`src/rtl/simon_core_arbiter.sv`:
```
// simon_core_arbiter: round-robin sharing of one iterative SIMON core
// between two block-cipher clients. One block in flight at a time; the
// core's sticky doneData is absorbed by a CLEAR state, and a watchdog
// turns a hung core into an error response instead of a deadlock.
module simon_core_arbiter #(
    parameter int N  = 16,
    parameter int T  = 32,
    parameter int WD = T + 8,
    parameter int Wb = 6
) (
    input  logic                clk,
    input  logic                R,
    input  logic [1:0]          req_valid,
    input  logic [1:0]          req_enc_dec,
    input  logic [1:0][2*N-1:0] req_data,
    output logic [1:0]          req_ready,
    output logic [1:0]          rsp_valid,
    input  logic [1:0]          rsp_ready,
    output logic [2*N-1:0]      rsp_data,
    output logic                rsp_err,
    output logic                core_newData,
    output logic                core_readData,
    output logic                core_enc_dec,
    output logic [2*N-1:0]      core_plain,
    input  logic                core_doneData,
    input  logic                core_doneKey,
    input  logic [2*N-1:0]      core_cipher
);
    typedef enum logic [2:0] {
        S_IDLE, S_ISSUE, S_CLEAR, S_BUSY, S_RETURN
    } state_t;

    localparam logic [Wb-1:0] WD_LIM = Wb'(WD);

    state_t         r_state;
    logic           r_sel;
    logic           r_last;
    logic           r_enc;
    logic           r_newData;
    logic           r_err;
    logic [1:0]     r_rsp_valid;
    logic [2*N-1:0] r_plain;
    logic [2*N-1:0] r_rsp_data;
    logic [Wb-1:0]  r_wd;

    logic           w_grant;
    logic           w_gnt;
    logic           w_wd_hit;
    logic [Wb-1:0]  w_wd_next;

    // Grant decode: single requester wins outright, a tie goes to the one not served last.
    always_comb begin
        w_gnt     = (req_valid == 2'b11) ? ~r_last : req_valid[1];
        w_grant   = (r_state == S_IDLE) && core_doneKey && (|req_valid) && !R;
        req_ready = 2'b00;
        if (w_grant) req_ready[w_gnt] = 1'b1;
    end

    // Saturating watchdog increment and its abort threshold.
    always_comb begin
        w_wd_next = (r_wd == {Wb{1'b1}}) ? r_wd : r_wd + Wb'(1);
        w_wd_hit  = (w_wd_next == WD_LIM);
    end

    // readData is the same-cycle acknowledge of doneData, so it cannot be registered.
    assign core_readData = (r_state == S_BUSY) && core_doneData && !R;
    assign core_newData  = r_newData;
    assign core_enc_dec  = r_enc;
    assign core_plain    = r_plain;
    assign rsp_valid     = r_rsp_valid;
    assign rsp_data      = r_rsp_data;
    assign rsp_err       = r_err;

    // Arbiter FSM with registered outputs; captured block stays on core_plain until the next grant.
    always_ff @(posedge clk) begin
        if (R) begin
            r_state     <= S_IDLE;
            r_sel       <= 1'b0;
            r_last      <= 1'b1;
            r_enc       <= 1'b0;
            r_newData   <= 1'b0;
            r_err       <= 1'b0;
            r_rsp_valid <= 2'b00;
            r_plain     <= '0;
            r_rsp_data  <= '0;
            r_wd        <= '0;
        end else begin
            r_newData <= 1'b0;
            case (r_state)
                S_IDLE: begin
                    if (w_grant) begin
                        r_plain   <= req_data[w_gnt];
                        r_enc     <= req_enc_dec[w_gnt];
                        r_sel     <= w_gnt;
                        r_last    <= w_gnt;
                        r_newData <= 1'b1;
                        r_state   <= S_ISSUE;
                    end
                end
                S_ISSUE: begin
                    r_wd    <= '0;
                    r_state <= S_CLEAR;
                end
                S_CLEAR, S_BUSY: begin
                    r_wd <= w_wd_next;
                    if (r_state == S_BUSY && core_doneData) begin
                        // a real completion beats a watchdog expiring in the same cycle
                        r_rsp_data  <= core_cipher;
                        r_err       <= 1'b0;
                        r_rsp_valid <= {r_sel, ~r_sel};
                        r_state     <= S_RETURN;
                    end else if (w_wd_hit) begin
                        r_rsp_data  <= '0;
                        r_err       <= 1'b1;
                        r_rsp_valid <= {r_sel, ~r_sel};
                        r_state     <= S_RETURN;
                    end else if (r_state == S_CLEAR && !core_doneData) begin
                        r_state <= S_BUSY;
                    end
                end
                S_RETURN: begin
                    if (rsp_ready[r_sel]) begin
                        r_rsp_valid <= 2'b00;
                        r_state     <= S_IDLE;
                    end
                end
                default: r_state <= S_IDLE;
            endcase
        end
    end
endmodule

```
`config.mk`:
```
export PLATFORM = asap7
export DESIGN_NAME = simon_core_arbiter
export DESIGN_NICKNAME = d
export VERILOG_FILES = /design/src/rtl/simon_core_arbiter.sv
export SDC_FILE = /design/constraint.sdc
export NUM_CORES = 1
export LEC_CHECK = 0
export BUFFER_PORTS_ARGS = -buffer_cell BUFx2_ASAP7_75t_R
export CORE_UTILIZATION = 46
export CORNER = WC
export CTS_CLUSTER_DIAMETER = 30
export CTS_CLUSTER_SIZE = 12
export DETAILED_ROUTE_END_ITERATION = 6
export GPL_TIMING_DRIVEN = 0
export PLACE_DENSITY = 0.79
export SKIP_LAST_GASP = 1
export SLEW_MARGIN = 20
export SYNTH_ARGS = -nofsm -noshare
export SYNTH_HDL_FRONTEND = slang
export SYNTH_SLANG_ARGS = --single-unit
```
`constraint.sdc`:
```
# times in ps, capacitances in fF
create_clock -name clk -period 383 [get_ports clk]
set_input_delay 19.15 -clock clk [delete_from_list [all_inputs] [get_ports clk]]
set_output_delay 19.15 -clock clk [all_outputs]
set_load 2 [all_outputs]
```
* After elaboration in Yosys (flattened, before gate mapping)
Index checks and enable logic that the tools add are counted.
Word-level totals: flip-flop bits (word level) 80, bits of input ports 106, output and inout bits 72, logic and storage cells 75
Operators by class: add/sub/neg operators 1, magnitude comparators 3, equality and inequality tests 11, mux-type cells 27, bitwise gates (word level) 3, reductions and logical operators 20
Operators with widths (number):
- $mux 32 | 4
- $mux 3 | 5
- $eq 6x6->1 const B | 2
- $pmux 3 s4 | 1
- $pmux 6 s2 | 1
- $mux 1 | 9
- $mux 2 | 4
- $logic_and 1x1->1 | 7
- $add 6x1->6 const B | 1
- $eq 3x2->1 const B | 2
- $mux 6 | 1
- $reduce_and 3->1 | 2
- $reduce_bool 2->1 | 3
- $reduce_or 2->1 | 3
- $lt 1x2->1 const B | 2
- $ne 2x2->1 const B | 2
- $ne 4x4->1 const B | 1
- $pmux 2 s2 | 1
- $reduce_and 2->1 | 2
- $eq 3x1->1 const B | 1
- $eq 3x3->1 const B | 1
- $logic_not 3->1 | 1
- $ne 3x3->1 const B | 1
- $not 1->1 | 3
- other kinds (4) | 5

* Longest topological paths before layout
word-level depth 7, depth in mapped cells 8, depth with buffers taken out 5

* Least setup slack after synthesis
Ideal clock, no wire load.
path kind reg-to-reg, start point register r_state[2], end point register r_enc, in the netlist core_enc_dec, library setup time 8.2 ps, arrival 371.7 ps, required time 374.8 ps, setup slack 3.1 ps, stages on the path, launching flop included 7, buffers on the path 2, clock period less this slack 379.9 ps, cells stage by stage DFFHQNx1 AND3x1 NAND2x2 BUFx4f OR3x1 OA211x2 BUFx3
Between the ends: longest elaborated chain between the ends 5
RTL lines:
- start, declared | line 35 | state_t r_state;
- start signal, assigned | line 77 | r_state <= S_IDLE;
- start signal, assigned | line 97 | r_state <= S_ISSUE;
- start signal, assigned | line 102 | r_state <= S_CLEAR;
- $logic_not 3->1 (*) | line 54, 89
- $logic_and 1x1->1 (3 in series) | line 54 | w_grant = (r_state == S_IDLE) && core_doneKey && (|req_valid) && !R;
- $reduce_and 2->1 (no source line) (*)
- end signal, assigned | line 93 | r_enc <= req_enc_dec[w_gnt];
- end, declared | line 38 | logic r_enc;
Mark *: on every way between the ends. The rest lies on a longest branch, timed or not. A chain may end at the register's enable or synchronous reset.

* Worst setup path after layout
start point register r_state[1], end point register r_plain[29], in the netlist core_plain[29]
Between the ends: longest elaborated chain between the ends 5
RTL lines:
- $logic_not 3->1 (*) | line 54, 89
- $logic_and 1x1->1 (3 in series) | line 54
- $reduce_and 2->1 (no source line) (*)
- end signal, assigned | line 92 | r_plain <= req_data[w_gnt];
- end, declared | line 42 | logic [2*N-1:0] r_plain;
Marked as above.

==> metrics.log <==
INFO  metric buffer_ports.inserted = 176
INFO  metric cts_made_buffers = 9
INFO  metric timing.critical_path.slowest_cell_delay = 96 ps
INFO  metric number_of_detailed_routing_iterations_run_before_antenna_repair = 4
INFO  metric dominantRegCellSynth = DFFHQNx1_ASAP7_75t_R
INFO  metric clock-skew-final = 5.80 ps
INFO  metric hold_viol_final = 0
INFO  metric grt_start_max_net_pins = 13
INFO  metric num_antenna_cells = 0
INFO  metric layout_worst_path_cycle_share = 0.996
INFO  metric die_y = 13.3 um
INFO  metric placement_rows = 41
INFO  metric placed_insts = 747
INFO  metric clock_tree.root_cell = BUFx4_ASAP7_75t_R
INFO  metric cap_violations = 0
INFO  metric peak_clock_frequency_supported_by_timing = 2620 MHz
INFO  metric timing_worst_slew_pin_value = 113 ps
INFO  metric sequential_element_share_of_the_synthesized_area = 0.399
INFO  metric syn_avg_cell_area = 0.120 um2
INFO  metric worstRegToRegCells = 7
INFO  metric worst_setup_hold_path_clk_slew = 36 ps
INFO  metric grt_first_pass_wirelength = 2180 um
INFO  metric setup_viol = 0
INFO  metric vdd_ir_drop_max = 4.36 mV
INFO  metric netlist_top_cells_area = DFFHQNx1_ASAP7_75t_R, AND2x2_ASAP7_75t_R, OA211x2_ASAP7_75t_R
INFO  metric grt_overflow_total = 0
INFO  metric num-nets-final = 852
INFO  metric yosys-top-cells-count = DFFHQNx1_ASAP7_75t_R, INVx1_ASAP7_75t_R, AND2x2_ASAP7_75t_R
INFO  metric place.detailed.hpwl = roughly 1000 um
INFO  metric layout_min_cycle_time = 382 ps
INFO  metric cp_max_fo = 10
INFO  metric cell_type_group_with_the_largest_total_delay_on_the_critical_path = simple AND/OR/NAND/NOR gates
INFO  metric grt_setup_unrepaired = true
INFO  metric post-route-drc-count = 0
INFO  metric post-synth-top-area-cell = DFFHQNx1_ASAP7_75t_R
INFO  metric critical_path_required = 472 ps
INFO  metric critical_path_depth = 7
INFO  metric start_util = 0.470
INFO  metric worst-endpoint-arrival = 471 ps
INFO  metric power_density = 6660 nW/um2
INFO  metric ctsLongestPathBuffers = 2
INFO  metric fin_cells = 832
INFO  metric total_power = 0.545 mW
INFO  metric leakage = between 1000 and 1500 nW
INFO  metric critPathSlowestCell = DFFHQNx1_ASAP7_75t_R
INFO  metric wl_per_cell = approximately 1.7 um
INFO  metric critical_path_buf_inv_count = 3
INFO  metric routed_wl = 1430 um
INFO  metric synth_fp_nets = 595
INFO  metric critical_path_class = flop to flop
INFO  metric final.hold.worst_slack = a little under 6 ps
INFO  metric yosysWarnings = 1
INFO  metric cts_sinks = 80
INFO  metric cts_htree_levels = 3
INFO  metric core_region_area = between 100 and 150 um2
INFO  metric drive_above_1_share = 0.656
INFO  metric num_vias = 5,143
INFO  metric worstSetupEndpointType = flop
INFO  metric via_count_normalized_by_instance_count = 6.18
INFO  metric max_slew_violation_total_from_the_final_report = 0
INFO  metric grt_util_all_layers = 0.0951
INFO  metric floorplan.die.width = 13.3 um
INFO  metric drt-initial-drc-count = 102
INFO  metric detail-route-antenna-nets = 0
INFO  metric crit_path_frequent_cell = BUFx3_ASAP7_75t_R
INFO  metric status = complete, no violations
INFO  metric tritoncts = built
INFO  metric hold_path_cell_cnt = 4
INFO  metric synth_top_area_frac = 0.399
INFO  metric postSynthCellCount = about 490
INFO  metric synthArstFlopShare = 0
INFO  metric timing.critical_path.cells = BUFx3, AND3x4, NAND2x2, BUFx6f, OR3x1, OA211x2, BUFx3
INFO  metric layout-area-overhead-vs-synth = 40.0%
INFO  metric timing.hold.worst.class = input port to flop
INFO  metric yosys_register_bits = 80
INFO  metric area_enclosed_by_the_die_boundary = 176 um2
INFO  metric startpoint_type = flop
INFO  metric boundaryPins = 178
INFO  metric worst_slew_margin_rel = 0.648
INFO  metric gp_congestion = 0.543
INFO  metric post_synth_instance_area = 58.5 um2
INFO  metric synth.lib_cells_used.distinct = 29
INFO  metric clk_latency = 92 ps
INFO  metric first_global_vias = 4,887
==> per-layer routing <==
layer | global-route usage | wire length (um) | vias up | part of all wire
M1 | - | - | 2061 | -
M5 | 0.0712 | 152 | 0 | 0.11
M4 | 0.0298 | 119 | 162 | 0.083
M7 | 0 | 0 | - | 0
M6 | 0 | 0 | 0 | 0
M2 | 0.182 | 474 | 2589 | 0.33
M3 | 0.188 | 680 | 331 | 0.48
==> path summary, 6_finish.rpt <==
kind	endpoint	slack (ps)	startpoint
max	core_plain[29]	1	r_state[1]
min	rsp_data[27]	6	core_cipher[27]
max reg2reg	core_plain[29]	1	r_state[1]
min reg2reg	rsp_err	103	rsp_err
==> worst min-delay path: stages <==
cell                delay, ps
BUFx2_ASAP7_75t_R          23
BUFx2_ASAP7_75t_R          26
AO32x1_ASAP7_75t_R         28
BUFx2_ASAP7_75t_R          27
==> through the flow <==
| step | setup slack [ps] | TNS, ps | area [um2] | utilization |
|---|---|---|---|---|
| 5_1_grt | -8.18 | -139 | 81.8 | 0.658 |
| 6_report | 1.41 | 0 | 81.8 | 0.658 |
| 3_5_place_dp | -24.9 | -1216 | 73.7 | 0.593 |
| 4_1_cts | -4.75 | -5.50 | 79.8 | 0.642 |
| 2_1_floorplan | 3.06 | 0 | 58.5 | - |
| 3_3_place_gp | -22.6 | -1086 | 73.7 | 0.593 |
==> what timing repair did <==
action	in CTS	in global routing
setup buffers	14	12
setup endpoints to repair	65	68
hold endpoints to repair	38	15
pin swaps	5	12
gates cloned	0	2
hold buffers	36	15
gates resized for setup	18	15
==> cell type report <==
type	count	area (um2)
clock inverter	1	0.0729
sequential	80	23.3
tap	82	2.39
inverter	82	3.70
timing repair buffer	255	18.9
buffer	88	7.92
multi-input combinational	230	23.7
clock buffer	14	1.82
fill	635	42.5
==> state kept, by name, summed over array words and instances, names as in the netlist <==
register      flops
core_plain       32
rsp_data         32
r_wd              6
r_state           3
rsp_valid         2
core_enc_dec      1
core_newData      1
r_last            1
r_sel             1
rsp_err           1
==> power breakdown <==
part / internal (mW) / switching, mW
Combinational: 0.104 / 0.0766
Sequential: 0.222 / 0.00659
Clock: 0.0705 / 0.0636
==> cells by family after synthesis <==
family | synth area share
DFF | 0.399
buffers and inverters | 0.205
and+or+nand+nor | 0.210
AOI/OAI and AO/OA | 0.186
==> layout by cell type (no fill, tap or decap), types with 2 or more instances in the layout <==
cell type | netlist | final
AND2x4_ASAP7_75t_R | 0 | 2
BUFx4_ASAP7_75t_R | 0 | 9
NOR2x1_ASAP7_75t_R | 10 | 10
OR3x1_ASAP7_75t_R | 35 | 35
INVx4_ASAP7_75t_R | 2 | 2
OA22x2_ASAP7_75t_R | 2 | 2
INVx1_ASAP7_75t_R | 80 | 78
AO32x1_ASAP7_75t_R | 34 | 34
BUFx2_ASAP7_75t_R | 57 | 289
AO21x1_ASAP7_75t_R | 2 | 2
OR2x2_ASAP7_75t_R | 2 | 2
OAI22x1_ASAP7_75t_R | 2 | 2
NAND2x1_ASAP7_75t_R | 4 | 3
AND3x1_ASAP7_75t_R | 6 | 3
INVx2_ASAP7_75t_R | 0 | 2
OAI21x1_ASAP7_75t_R | 2 | 2
AND2x2_ASAP7_75t_R | 73 | 71
OA211x2_ASAP7_75t_R | 36 | 36
DFFHQNx1_ASAP7_75t_R | 80 | 80
AO221x1_ASAP7_75t_R | 2 | 2
AND3x4_ASAP7_75t_R | 0 | 2
BUFx3_ASAP7_75t_R | 29 | 41
OA21x2_ASAP7_75t_R | 10 | 10
NAND2x2_ASAP7_75t_R | 1 | 2
BUFx6f_ASAP7_75t_R | 6 | 14
OR4x1_ASAP7_75t_R | 2 | 2
AOI21x1_ASAP7_75t_R | 2 | 2
(Power assumes the default switching activity.)
